## src/rtl/truth_table_sweeper_pkg.sv

```systemverilog
// Shared types for the truth-table sweeper: FSM state encoding and the
// settle-counter width helper.
package truth_table_sweeper_pkg;

    typedef enum logic [1:0] {
        IDLE   = 2'd0,
        DRIVE  = 2'd1,
        SAMPLE = 2'd2,
        DONE   = 2'd3
    } sweep_state_e;

    function automatic int settleWidth(input int settle);
        return $clog2(settle) + 1;
    endfunction

endpackage

```

## src/rtl/truth_table_sweeper_settle_counter.sv

```systemverilog
// Down-counter that sets how long each input code is held before sampling.
// A load takes priority over a decrement, and the count stops at zero.
module truth_table_sweeper_settle_counter #(
    parameter int WIDTH = 2
) (
    input  logic             clk_i,
    input  logic             rst_i,
    input  logic             load_i,
    input  logic             dec_i,
    input  logic [WIDTH-1:0] loadValue_i,
    output logic             zero_o
);

    logic [WIDTH-1:0] count_q;
    logic [WIDTH-1:0] count_d;

    always_comb begin
        count_d = count_q;
        if (load_i) begin
            count_d = loadValue_i;
        end else if (dec_i && (count_q != '0)) begin
            count_d = count_q - WIDTH'(1);
        end
    end

    always_ff @(posedge clk_i) begin
        if (rst_i) begin
            count_q <= '0;
        end else begin
            count_q <= count_d;
        end
    end

    assign zero_o = (count_q == '0);

endmodule

```

## src/rtl/truth_table_sweeper.sv

```systemverilog
// Steps a combinational block through every input code in ascending order,
// captures its truth table and compares it against a latched golden table.
module truth_table_sweeper
    import truth_table_sweeper_pkg::*;
#(
    parameter int N_IN   = 4,
    parameter int SETTLE = 2
) (
    input  logic              clk_i,
    input  logic              rst_i,
    input  logic              start_i,
    input  logic [2**N_IN-1:0] expect_tt_i,
    input  logic              dut_f_i,
    output logic [N_IN-1:0]   dut_in_o,
    output logic              busy_o,
    output logic              done_o,
    output logic [2**N_IN-1:0] tt_o,
    output logic              match_o,
    output logic [N_IN:0]     err_count_o,
    output logic [N_IN-1:0]   first_err_o
);

    localparam int TW = 2**N_IN;
    localparam int CW = settleWidth(SETTLE);
    localparam logic [CW-1:0] SETTLE_LOAD = CW'(SETTLE - 1);
    localparam logic [N_IN:0] LAST_IDX    = (N_IN+1)'(TW - 1);
    localparam logic [N_IN:0] ONE         = (N_IN+1)'(1);

    sweep_state_e      state_q, state_d;
    logic [N_IN:0]     idx_q, idx_d;
    logic [TW-1:0]     tt_q, tt_d;
    logic [TW-1:0]     expTt_q, expTt_d;
    logic [N_IN:0]     errCount_q, errCount_d;
    logic [N_IN-1:0]   firstErr_q, firstErr_d;
    logic              match_q, match_d;
    logic              done_q, done_d;

    logic              cntLoad;
    logic              cntDec;
    logic              cntZero;
    logic [N_IN-1:0]   code;

    assign code = idx_q[N_IN-1:0];

    truth_table_sweeper_settle_counter #(
        .WIDTH (CW)
    ) u_settle (
        .clk_i       (clk_i),
        .rst_i       (rst_i),
        .load_i      (cntLoad),
        .dec_i       (cntDec),
        .loadValue_i (SETTLE_LOAD),
        .zero_o      (cntZero)
    );

    // Next-state and datapath updates. The last index is tested before any
    // increment, so idx never moves past TW-1 and DONE keeps the final code.
    always_comb begin
        state_d    = state_q;
        idx_d      = idx_q;
        tt_d       = tt_q;
        expTt_d    = expTt_q;
        errCount_d = errCount_q;
        firstErr_d = firstErr_q;
        match_d    = match_q;
        done_d     = 1'b0;
        cntLoad    = 1'b0;
        cntDec     = 1'b0;

        case (state_q)
            IDLE, DONE: begin
                if (start_i) begin
                    state_d    = DRIVE;
                    idx_d      = '0;
                    tt_d       = '0;
                    expTt_d    = expect_tt_i;
                    errCount_d = '0;
                    firstErr_d = '0;
                    match_d    = 1'b0;
                    cntLoad    = 1'b1;
                end
            end
            DRIVE: begin
                if (cntZero) begin
                    state_d = SAMPLE;
                end else begin
                    cntDec = 1'b1;
                end
            end
            SAMPLE: begin
                tt_d[code] = dut_f_i;
                if (dut_f_i != expTt_q[code]) begin
                    errCount_d = errCount_q + ONE;
                    if (errCount_q == '0) begin
                        firstErr_d = code;
                    end
                end
                if (idx_q == LAST_IDX) begin
                    state_d = DONE;
                    done_d  = 1'b1;
                    match_d = (tt_d == expTt_q);
                end else begin
                    state_d = DRIVE;
                    idx_d   = idx_q + ONE;
                    cntLoad = 1'b1;
                end
            end
            default: begin
                state_d = IDLE;
            end
        endcase
    end

    always_ff @(posedge clk_i) begin
        if (rst_i) begin
            state_q    <= IDLE;
            idx_q      <= '0;
            tt_q       <= '0;
            expTt_q    <= '0;
            errCount_q <= '0;
            firstErr_q <= '0;
            match_q    <= 1'b0;
            done_q     <= 1'b0;
        end else begin
            state_q    <= state_d;
            idx_q      <= idx_d;
            tt_q       <= tt_d;
            expTt_q    <= expTt_d;
            errCount_q <= errCount_d;
            firstErr_q <= firstErr_d;
            match_q    <= match_d;
            done_q     <= done_d;
        end
    end

    assign dut_in_o    = code;
    assign busy_o      = (state_q == DRIVE) || (state_q == SAMPLE);
    assign done_o      = done_q;
    assign tt_o        = tt_q;
    assign match_o     = match_q;
    assign err_count_o = errCount_q;
    assign first_err_o = firstErr_q;

endmodule

```

## config.mk

```make
export PLATFORM = ihp-sg13g2
export DESIGN_NAME = truth_table_sweeper
export DESIGN_NICKNAME = d
export VERILOG_FILES = /design/src/rtl/truth_table_sweeper_pkg.sv /design/src/rtl/truth_table_sweeper_settle_counter.sv /design/src/rtl/truth_table_sweeper.sv
export SDC_FILE = /design/constraint.sdc
export NUM_CORES = 1
export LEC_CHECK = 0
export BUFFER_PORTS_ARGS = -buffer_cell sg13g2_buf_4
export CORE_UTILIZATION = 28
export DETAILED_ROUTE_END_ITERATION = 16
export HOLD_SLACK_MARGIN = 0.02
export SYNTH_ARGS = -nofsm -noshare
export SYNTH_HDL_FRONTEND = slang
export SYNTH_HIERARCHICAL = 1
export SYNTH_SLANG_ARGS = --single-unit
export TNS_END_PERCENT = 50
```

## constraint.sdc

```tcl
create_clock -name clk_i -period 1.4 [get_ports clk_i]
set_input_delay 0.21 -clock clk_i [delete_from_list [all_inputs] [get_ports clk_i]]
set_output_delay 0.21 -clock clk_i [all_outputs]
set_load 0.02 [all_outputs]
```

==> results of run 1 <==
-- final cells by class --
class                      instances  area [um^2]  share of cell area, %
clock buffer                       9          212                   2.72
timing repair buffer             136         1450                   18.6
multi-input combinational        308         3120                   39.9
inverter                          11         59.9                  0.766
sequential                        52         2550                   32.7
tie                               54          392                   5.02
clock inverter                     4         21.8                  0.279
-- worst register-to-register path, stage by stage (launching register included) --
cell and delay (ps):
dfrbpq_2 230, nand2b_1 160, nor3_1 140, mux2_1 210
xnor2_1 120, nand4_1 150, or4_1 190, o21ai_1 100
-- sequential cells by signal, summed over array words and instances, names as in the netlist --
signal and count:
match_o 1, err_count_o 5, tt_o 16, u_settle/count_q 2, expTt_q 16, done_o 1, first_err_o 4, idx_q 5
state_q 2
-- Yosys cell counts, types with 11 or more instances --
cell type,count
a21oi_1,29
a22oi_1,20
buf_1,26
dfrbpq_1,52
inv_1,11
mux2_1,16
nand2_1,47
nand2b_1,12
nand3_1,18
nor2_1,48
nor3_1,19
o21ai_1,24
-- routing by layer --
metal	part of all wire [%]	vias to the layer above
Metal4	2.5	0
Metal1	-	1745
Metal2	53	1505
Metal5	0	-
Metal3	44	64
-- cell usage in the layout (no fill, tap or decap), types with 2 or more instances in the layout --
cell type / count
inv_1: 15
nand4_1: 6
buf_1: 68
a22oi_1: 20
dfrbpq_1: 48
nor4_1: 9
buf_4: 55
a21oi_1: 29
a221oi_1: 3
or2_1: 2
dfrbpq_2: 4
mux4_1: 2
nor2_1: 44
nand2b_1: 12
nand3b_1: 10
nor3_1: 18
nand3_1: 18
nor3_2: 3
xnor2_1: 10
xor2_1: 2
a21o_1: 8
buf_8: 12
buf_2: 10
mux2_1: 16
or4_1: 3
and2_1: 4
nor2b_1: 8
nor2_2: 4
o21ai_1: 24
tiehi: 53
nand2_1: 46
and3_1: 3
-- logic make-up (layout without fill, tap and decap cells) --
logic type | after synthesis | in the layout
AO/OA/AOI/OAI | 84 | 84
XOR/XNOR | 12 | 12
buffers and inverters | 46 | 160
flip-flops | 52 | 52
multiplexers | 19 | 19
other | 3 | 54
AND/OR/NAND/NOR | 193 | 193
-- final timing paths --
path	to	slack, ps
min	expTt_q[8]$_SDFFE_PP0P_	200
max reg2reg	match_o$_SDFFE_PP0P_	-20
max	match_o$_SDFFE_PP0P_	-20
min reg2reg	idx_q[4]$_SDFFE_PP0P_	320
-- per-stage QoR --
stage          setup TNS, ps  util, %
6_report               -15.5     37.0
5_1_grt                 -870     37.0
4_1_cts                    0     36.8
3_5_place_dp           -1070     35.5
3_3_place_gp            -107     35.5
2_1_floorplan              0        -
-- power breakdown --
part / internal (mW) / switching [mW] / total [mW]
logic: 0.168 / 0.226 / 0.395
registers: 2.07 / 0.0300 / 2.10
clock network: 0.482 / 0.393 / 0.876
-- repair_timing --
action	4_1_cts	5_1_grt
pin swaps	2	3
setup buffers	2	2
endpoints found under the setup margin	11	15
hold endpoints to repair	0	0
gates resized for setup	9	6
==> out/metrics.csv, run 1 <==
stage,metric,value,unit
status,status,"complete, but fails checks",
status,violated checks,setup timing,
synth,Syn Area/Cell,14.8,um^2
finish,Post-layout nets,592,
routing,Vias,3314,
timing,f_max,706,MHz
synth,synth top area cells,"dfrbpq_1 (42%), nor2_1 (5.7%), nand2_1 (5.6%), mux2_1 (4.8%), a21oi_1 (4.3%)",
synth,post-synthesis mux area share,6.37,%
worst_setup_path,CP Depth,7,
global_route,gr busiest metal,Metal2,
place,Final Wtd Congestion,0.501,
timing,fin crit share,101,%
place,Placed Instance Area,0.00750,mm^2
routing,Metal2 WL,7500,um
finish,Final Cell Area,0.00781,mm^2
floorplanning,Cell Rows,38,
clocking,CTS max path bufs,2,
place,dpl hpwl,11500,um
synth,post-synthesis cell area,0.00607,mm^2
global_route,initial antenna violation count,0,
floorplanning,Die Span X,182,um
floorplanning,die area,0.0332,mm^2
routing,Iter 0 DRT Violations,186,
synth,simple-gate share of the synthesized area,27.8,%
floorplanning,num ports,52,
synth,Mapped Cells,409,
routing,Post-DRT Antenna Nets,0,
routing,Avg Vias per Cell,5.77,
routing,DRC viols,0,
global_route,GRT Overall Usage,5.85,%
timing,max-fanout violation count,0,
synth,top-area cell type share of the netlist area,42.0,%
floorplanning,Starting Density,28.8,%
timing,Worst Tran Pin Value,204,ps
clocking,Worst-path clk slew,30,ps
worst_setup_path,CP Launch Point,idx_q[0]$_SDFFE_PP0P_,
floorplanning,die span in y,182,um
clocking,clock sinks,52,
clocking,CTS tree,built,
power,Total Power,3.37,mW
clocking,root buf cell,buf_8,
global_route,GR Overflow Total,0,
run,max_cap viols,0,
global_route,global-route wire length before repair,22300,um
place,PortBufs,51,
worst_setup_path,CP arrival,1460,ps
synth,largest family of logic cells by synthesized area,simple AND/OR/NAND/NOR gates,
timing,Clock Skew,6.38,ps
clocking,Post-CTS Hold Buffers,0,
synth,"Seq/Total Area, Yosys",42.0,%
worst_setup_path,Worst Reg2Reg Path Length in Cells,7,
power,power per cell area,431,mW/mm^2
worst_setup_path,worst-path cell chain,nand2b_1 > nor3_1 > mux2_1 > xnor2_1 > nand4_1 > or4_1 > o21ai_1,
worst_setup_path,worst path required time,1450,ps
timing,Max Slew Vio Count,0,
worst_setup_path,slowest CP cell,dfrbpq_2,
routing,TritonRoute pass-1 iters,4,
synth,Cell variety after synth,35,
finish,fillers,1384,
synth,Syn. warnings,4,
finish,number of inserted diodes,0,
timing,Fin. Hold Viols,0,
clocking,Clock Latency Late Sink,180,ps
routing,Routed WL,14100,um
timing,final-report setup violation count,1,
synth,xor/xnor share of the synthesized area,2.87,%
place,dpl ws,-131,ps
clocking,CTS Buf Count,9,
routing,Metal4 wire len,352,um
worst_setup_path,CP Class,register to register,
timing,RSZ-0062 raised after global routing,yes,
timing,Fin Hold WS,199,ps
worst_hold_path,Tightest Hold Check Type,input port to register,
synth,synthesized flop and latch total,52,
worst_setup_path,r2r startpoint,idx_q[0]$_SDFFE_PP0P_,
place,placed cell count,557,
synth,"area leader, netlist",dfrbpq_1,
timing,Slew Limit Headroom,91.8,%
finish,Area Overhead vs Synth,28.7,%
global_route,maximum number of pins on one net before global-route repair,9,
power,peak supply drop,5.15,mV
worst_setup_path,max incr delay on CP,230,ps
finish,fin cells,574,
worst_setup_path,Crit. End Element,register,
timing,fin crit period,1420,ps
floorplanning,Tapcells,0,
routing,WL/cell,24.5,um
power,Leakage,863,nW
worst_hold_path,hold_sp,expect_tt_i[8],
worst_hold_path,Hold Crit Depth,3,
worst_setup_path,CP bufs+invs,0,
global_route,grt Metal4 use,0,%
global_route,via count of the first global-routing pass,3432,
worst_setup_path,"Largest delay share family, worst path",simple AND/OR/NAND/NOR gates,
synth,"Top FF cell, synth",dfrbpq_1,
routing,Metal3 Wirelength,6240,um
finish,share of cells above drive strength 1,16.0,%
clocking,CTS H-tree depth,3,
global_route,Metal2 Usage GRT,14.7,%
worst_setup_path,startpoint class of the critical path,register,
timing,PnR worst setup slack,-15.5,ps
global_route,Metal3 Use GR,9.28,%
synth,post-synthesis compound-gate area fraction,13.9,%
worst_setup_path,largest fanout on the critical path,7,
floorplanning,Core Box Area,0.0211,mm^2
Power figures use the tool's default switching activity.
==> run 2, diff against run 1 <==
==> constraint.sdc (replaced) <==
create_clock -name clk_i -period 1.4 [get_ports clk_i]
set_input_delay 0.14 -clock clk_i [delete_from_list [all_inputs] [get_ports clk_i]]
set_output_delay 0.14 -clock clk_i [all_outputs]
set_load 0.02 [all_outputs]
==> run 2 against run 1 <==
  * The run still ends with setup timing unresolved
  * Critical path depth grew 1
  * Global-route usage increased by 0.091 points
  * Sequential share of layout area shrank 0.67 points
  * Clock skew is 1.6 ps lower
  * Highest routed layer is now Metal5
  * Sequential power hardly changed
  * Critical path type unchanged
  * Critical endpoint unchanged
==> out/metrics.csv, run 2 (synthesis gave the netlist of run 1 again) <==
stage,metric,value,unit,change
status,status,"complete, but fails checks",,
status,violated checks,setup timing,,
global_route,Metal3 Use GR,9.44,%,+0.17 points
timing,Worst Tran Pin Value,348,ps,+143 ps
timing,RSZ-0062 raised after global routing,yes,,
floorplanning,Starting Density,28.8,%,unchanged
finish,Post-layout nets,606,,+2.4%
routing,Post-DRT Antenna Nets,0,,unchanged
clocking,CTS Buf Count,9,,unchanged
power,Sw Pwr,641,uW,-1.1%
routing,DRC viols,0,,unchanged
power,Clock Power Share,25.5,%,-0.5 points
clocking,CTS max path bufs,2,,unchanged
power,combinational share of power,12.1,%,+0.4 points
power,power per cell area,423,mW/mm^2,-1.9%
floorplanning,Core Box Area,0.0211,mm^2,unchanged
worst_hold_path,Tightest Hold Check Type,input port to register,,
finish,share of cells above drive strength 1,17.3,%,+1.3 points
place,Final Wtd Congestion,0.481,,-4.0%
timing,fin crit share,105,%,+4.0 points
timing,Max Slew Vio Count,0,,unchanged
routing,TritonRoute pass-1 iters,4,,unchanged
place,dpl ws,-93.0,ps,+38.0 ps
floorplanning,die span in y,182,um,unchanged
power,switch share,19.0,%,-0.23 points
floorplanning,Tapcells,0,,unchanged
timing,Fin. Hold Viols,0,,unchanged
timing,max-fanout violation count,0,,unchanged
floorplanning,num ports,52,,unchanged
clocking,CTS H-tree depth,3,,unchanged
clocking,Clock Latency Late Sink,180,ps,about the same
timing,Slew Limit Headroom,86.1,%,-5.7 points
routing,Routed WL,14700,um,+4.2%
power,Flop pwr share,62.3,%,about the same
global_route,gr busiest metal,Metal2,,
worst_setup_path,Crit. End Element,register,,
timing,f_max,680,MHz,-3.8%
timing,setup_tns,-71.3,ps,-55.8 ps
clocking,Post-CTS Hold Buffers,0,,unchanged
global_route,GRT Overall Usage,5.94,%,+0.091 points
run,max_cap viols,0,,unchanged
routing,Vias,3452,,+4.2%
global_route,GR Overflow Total,0,,unchanged
timing,fin crit period,1470,ps,+55.8 ps
worst_setup_path,largest fanout on the critical path,6,,-1
power,Total Power,3.37,mW,about the same
worst_setup_path,CP arrival,1520,ps,+60 ps
worst_setup_path,worst path required time,1450,ps,about the same
place,Placed Instance Area,0.00754,mm^2,+0.63%
finish,"commonest non-fill, non-tap cell in the layout",buf_1,,
clocking,Worst-path clk slew,30,ps,about the same
place,dpl hpwl,11500,um,+0.39%
routing,Iter 0 DRT Violations,311,,+67%
timing,Clock Skew,4.77,ps,-1.61 ps
global_route,maximum number of pins on one net before global-route repair,9,,unchanged
finish,most frequent cells in the layout,"buf_1 (80), tiehi (53), buf_4 (53)",,
worst_setup_path,CP Class,register to register,,
finish,fin util,37.8,%,+0.75 points
routing,WL/cell,25.0,um,+1.7%
global_route,via count of the first global-routing pass,3502,,+2.0%
power,peak supply drop,7.80,mV,+52%
floorplanning,die area,0.0332,mm^2,unchanged
clocking,root buf cell,buf_8,,
finish,Area Overhead vs Synth,31.3,%,
routing,Avg Vias per Cell,5.87,,+1.7%
worst_setup_path,startpoint class of the critical path,register,,
clocking,clock sinks,52,,unchanged
timing,final-report setup violation count,1,,unchanged
power,internal power,2.73,mW,+0.37%
floorplanning,Die Span X,182,um,unchanged
floorplanning,Cell Rows,38,,unchanged
global_route,initial antenna violation count,0,,unchanged
timing,PnR worst setup slack,-71.3,ps,-55.8 ps
global_route,grt Metal4 use,0.297,%,+0.30 points
clocking,CTS tree,built,,
finish,Final Cell Area,0.00797,mm^2,+2.0%
power,Leakage,853,nW,-1.2%
global_route,Metal2 Usage GRT,14.6,%,-0.095 points
finish,number of inserted diodes,0,,unchanged
global_route,global-route wire length before repair,22500,um,+0.90%
place,PortBufs,51,,unchanged
-- run 2: cell count changes in the layout (fill, tap and decap cells not counted), sizes merged --
cell and delta:
buf +14
-- run 2: what timing repair did --
| item | 4_1_cts | 5_1_grt |
|---|---|---|
| setup buffers | 0 | 12 |
| setup endpoints to repair | 11 | 13 |
| resized for setup | 8 | 16 |
| pin swaps | 1 | 11 |
-- run 2: critical path: stages, from the launching register on --
cell,delay [ps]
dfrbpq_2,240
buf_2,110
nand2_2,90
nor3_2,110
mux2_1,200
xnor2_1,120
nand4_1,190
or4_1,210
o21ai_1,90
-- run 2: metrics by stage --
| stage | cells | hold slack (ps) |
|---|---|---|
| floorplan | 460 | 196 |
| global placement | 563 | 301 |
| detailed placement | 563 | 295 |
| CTS | 576 | 104 |
| global route | 588 | 111 |
| finish | 588 | 119 |
-- run 2: final cells by class --
cell class | count | area, um^2
tie cells | 54 | 392
inverters | 11 | 59.9
fillers | 1391 | 13100
clock inverters | 4 | 21.8
multi-input cells | 308 | 3170
flip-flops and latches | 52 | 2550
clock buffers | 9 | 212
repair buffers | 150 | 1560
-- run 2: power groups by stage --
stage / Clock [mW] / Sequential (mW) / Combinational (mW)
final: 0.861 / 2.10 / 0.410
after global routing: 0.938 / 2.10 / 0.454
after CTS: 0.887 / 2.10 / 0.388
after detailed placement: 0 / 2.12 / 0.384
after global placement: 0 / 2.12 / 0.375
after floorplan: 0 / 2.11 / 0.246
-- run 2: path summary, 6_finish.rpt --
check,startpoint,endpoint,slack [ps],cells past startpoint
min,rst_i,state_q[0]$_SDFFE_PP0P_,120,2
min reg2reg,idx_q[4]$_SDFFE_PP0P_,idx_q[4]$_SDFFE_PP0P_,330,1
max,idx_q[0]$_SDFFE_PP0P_,match_o$_SDFFE_PP0P_,-70,8
max reg2reg,idx_q[0]$_SDFFE_PP0P_,match_o$_SDFFE_PP0P_,-70,8
-- run 2: layer usage --
layer,share of wire (%),wire (um),up-vias
Metal5,0.061,9,-
Metal3,43,6280,129
Metal1,-,-,1774
Metal4,5.4,787,2
Metal2,52,7590,1547
==> run 3, diff against run 2 <==
--- a/config.mk
+++ b/config.mk
@@ -5,6 +5,7 @@
 export SDC_FILE = /design/constraint.sdc
 export NUM_CORES = 1
 export LEC_CHECK = 0
+export ABC_AREA = 1
 export BUFFER_PORTS_ARGS = -buffer_cell sg13g2_buf_4
 export CORE_UTILIZATION = 28
 export DETAILED_ROUTE_END_ITERATION = 16
==> run 3 against run 2 <==
  * Highest routed layer unchanged
  * Non-clock buffer count down 35
  * Global-route usage down 0.53 points
  * The flow still finishes with violations (setup timing)
  * Register-to-register slack better by 30 ps
  * Final area is 6.8% lower
==> out/metrics.csv, run 3 <==
stage,metric,value,unit,change
synth,synth top area cells,"dfrbpq_1 (45%), nand2_1 (13%), a21oi_1 (7.7%), nor2_1 (5.5%), o21ai_1 (5.1%)",,
timing,Max Slew Vio Count,0,,unchanged
timing,fin crit period,1450,ps,-25.3 ps
routing,Post-DRT Antenna Nets,0,,unchanged
synth,"area leader, netlist",dfrbpq_1,,
timing,Worst Tran Pin Value,230,ps,-118 ps
clocking,CTS Buf Count,9,,unchanged
routing,Vias,3138,,-9.1%
floorplanning,die span in y,177,um,-2.8%
finish,Post-layout nets,606,,unchanged
global_route,initial antenna violation count,0,,unchanged
clocking,CTS H-tree depth,3,,unchanged
routing,DRC viols,0,,unchanged
synth,simple-gate share of the synthesized area,31.5,%,+3.7 points
timing,PnR worst setup slack,-46.0,ps,+25.3 ps
timing,RSZ-0062 raised after global routing,yes,,
timing,Clock Skew,2.74,ps,-2.03 ps
synth,top-area cell type share of the netlist area,45.0,%,+3.0 points
floorplanning,Core Box Area,0.0198,mm^2,-6.1%
finish,fillers,1334,,-4.1%
worst_setup_path,worst-path cell chain,buf_8 > buf_2 > nand3_1 > nand2_2 > nor2_2 > nor2_2 > nor2_2 > nand2_1 > nand2_2 > nand3_1 > buf_4 > nand3_1 > nand2b_1 > nor2b_1,,
synth,"Top FF cell, synth",dfrbpq_1,,
routing,Avg Vias per Cell,5.34,,-9.1%
finish,Area Overhead vs Synth,31.3,%,about the same
worst_setup_path,CP arrival,1500,ps,-20 ps
power,Sw Pwr,1.57,mW,+150%
synth,Syn Area/Cell,13.3,um^2,-10%
synth,post-synthesis cell area,0.00566,mm^2,-6.8%
power,Flop pwr share,49.8,%,-13 points
synth,Syn. warnings,4,,unchanged
synth,post-synthesis mux area share,0,%,-6.4 points
power,switch share,30.3,%,+11 points
worst_setup_path,r2r setup slk,-50,ps,+30 ps
worst_setup_path,largest fanout on the critical path,5,,-1
place,PortBufs,51,,unchanged
clocking,Worst-path clk slew,30,ps,about the same
worst_setup_path,Crit. End Element,register,,
synth,xor/xnor share of the synthesized area,0.769,%,-2.1 points
power,Leakage,801,nW,-6.1%
timing,Fin. Hold Viols,0,,unchanged
synth,top-count cell post-synth,nand2_1,,
synth,Mapped Cells,426,,+4.2%
synth,"Seq/Total Area, Yosys",45.0,%,+3.0 points
synth,post-synthesis compound-gate area fraction,14.2,%,+0.34 points
place,dpl ws,-113,ps,-19.6 ps
synth,Cell variety after synth,29,,-17%
synth,commonest cells in the synthesized netlist,"nand2_1 (105), dfrbpq_1 (52), a21oi_1 (48)",,
routing,TritonRoute pass-1 iters,4,,unchanged
finish,number of inserted diodes,0,,unchanged
power,internal power,3.61,mW,+32%
timing,Slew Limit Headroom,90.8,%,+4.7 points
floorplanning,Starting Density,28.6,%,-0.19 points
global_route,global-route wire length before repair,19200,um,-15%
global_route,via count of the first global-routing pass,3042,,-13%
global_route,GR Overflow Total,0,,unchanged
clocking,CTS tree,built,,
power,combinational share of power,33.7,%,+22 points
floorplanning,Die Span X,177,um,-2.8%
routing,Routed WL,12400,um,-16%
global_route,maximum number of pins on one net before global-route repair,9,,unchanged
synth,largest family of logic cells by synthesized area,simple AND/OR/NAND/NOR gates,,
worst_hold_path,Tightest Hold Check Type,input port to register,,
clocking,clock sinks,52,,unchanged
clocking,root buf cell,buf_8,,
floorplanning,Cell Rows,37,,-2.6%
power,Clock Power Share,16.5,%,-9.0 points
finish,fin cells,588,,unchanged
timing,max-fanout violation count,0,,unchanged
floorplanning,num ports,52,,unchanged
timing,f_max,692,MHz,+1.7%
routing,Metal2 WL,6330,um,-17%
worst_setup_path,CP Class,register to register,,
status,violated checks,setup timing,,
place,placed cell count,555,,-1.4%
routing,WL/cell,21.1,um,-16%
worst_setup_path,slowest CP cell,dfrbpq_2,,
finish,"commonest non-fill, non-tap cell in the layout",nand2_1,,
status,status,"complete, but fails checks",,
place,dpl hpwl,10100,um,-12%
routing,Iter 0 DRT Violations,164,,-47%
floorplanning,Tapcells,0,,unchanged
worst_setup_path,max incr delay on CP,220,ps,-20 ps
timing,final-report setup violation count,10,,+9
clocking,CTS max path bufs,2,,unchanged
worst_setup_path,worst path required time,1460,ps,about the same
worst_setup_path,startpoint class of the critical path,register,,
global_route,GRT Overall Usage,5.41,%,-0.53 points
synth,synthesized flop and latch total,52,,unchanged
routing,Metal4 wire len,393,um,-50%
finish,share of cells above drive strength 1,19.2,%,+1.9 points
timing,fin crit share,103,%,-1.8 points
clocking,Clock Latency Late Sink,180,ps,about the same
finish,most frequent cells in the layout,"nand2_1 (97), tiehi (53), buf_4 (53)",,
power,peak supply drop,7.77,mV,-0.30%
run,max_cap viols,0,,unchanged
place,Final Wtd Congestion,0.487,,+1.3%
floorplanning,die area,0.0314,mm^2,-5.5%
routing,Metal3 Wirelength,5650,um,-10%
power,power per cell area,697,mW/mm^2,+65%
run 3: what timing repair did:
| item | CTS | global route |
|---|---|---|
| setup buffers | 2 | 18 |
| setup endpoints to repair | 10 | 15 |
| hold buffers | 0 | 0 |
| pin swaps | 1 | 23 |
| resized for setup | 4 | 22 |
| gates cloned | 0 | 0 |
run 3: critical path, delay by kind of cell (launching register included):
family	cells	cell delay, ps
simple gates	11	810
buf+inv	3	300
flops	1	220
run 3: logic make-up (layout without fill, tap and decap cells):
family,after synthesis,count (layout)
and+or+nand+nor,220,220
DFF,52,52
AOI/OAI and AO/OA,86,86
xor gates and xnor gates,3,3
buffers and inverters,62,173
other,3,54
run 3: cell type report:
type | instances | area (um^2) | area share, %
Multi-Input combinational cell | 309 | 2690 | 36.3
Inverter | 45 | 261 | 3.52
Clock buffer | 9 | 212 | 2.86
Clock inverter | 4 | 21.8 | 0.293
Sequential cell | 52 | 2550 | 34.4
Timing Repair Buffer | 115 | 1300 | 17.5
Tie cell | 54 | 392 | 5.27
run 3: worst paths after layout:
kind / startpoint / endpoint / depth (start not counted)
worst max-delay path: idx_q[0]$_SDFFE_PP0P_ / first_err_o[0]$_SDFFE_PP0P_ / 14
worst min-delay path: rst_i / state_q[0]$_SDFFE_PP0P_ / 2
worst max register to register: idx_q[0]$_SDFFE_PP0P_ / first_err_o[0]$_SDFFE_PP0P_ / 14
worst min register to register: idx_q[4]$_SDFFE_PP0P_ / idx_q[4]$_SDFFE_PP0P_ / 2
run 3: layer usage:
| layer | track usage (%) | share of wire [%] | vias up |
|---|---|---|---|
| Metal2 | 13.0 | 51 | 1386 |
| Metal4 | 0 | 3.2 | 2 |
| Metal1 | - | - | 1686 |
| Metal3 | 9.04 | 46 | 64 |
| Metal5 | 0 | 0.048 | - |
run 3: power by group through the flow:
stage               Combinational (mW)  Sequential (mW)  Clock [mW]
floorplan                         1.08             2.55           0
global placement                  1.53             2.57           0
detailed placement                1.58             2.57           0
CTS                               1.64             2.59       0.870
global route                      1.94             2.61       0.926
finish                            1.75             2.58       0.853
run 3: stage by stage:
stage | TNS, ps | instance area [um^2] | total power, mW | utilization, % | hold slack [ps]
floorplan | 0 | 6030 | 3.63 | - | 239
global placement | -117 | 6930 | 4.10 | 35.0 | 265
detailed placement | -614 | 6930 | 4.15 | 35.0 | 274
CTS | -34.6 | 7190 | 5.10 | 36.3 | 108
global route | -1000 | 7430 | 5.48 | 37.5 | 109
finish | -236 | 7430 | 5.18 | 37.5 | 118
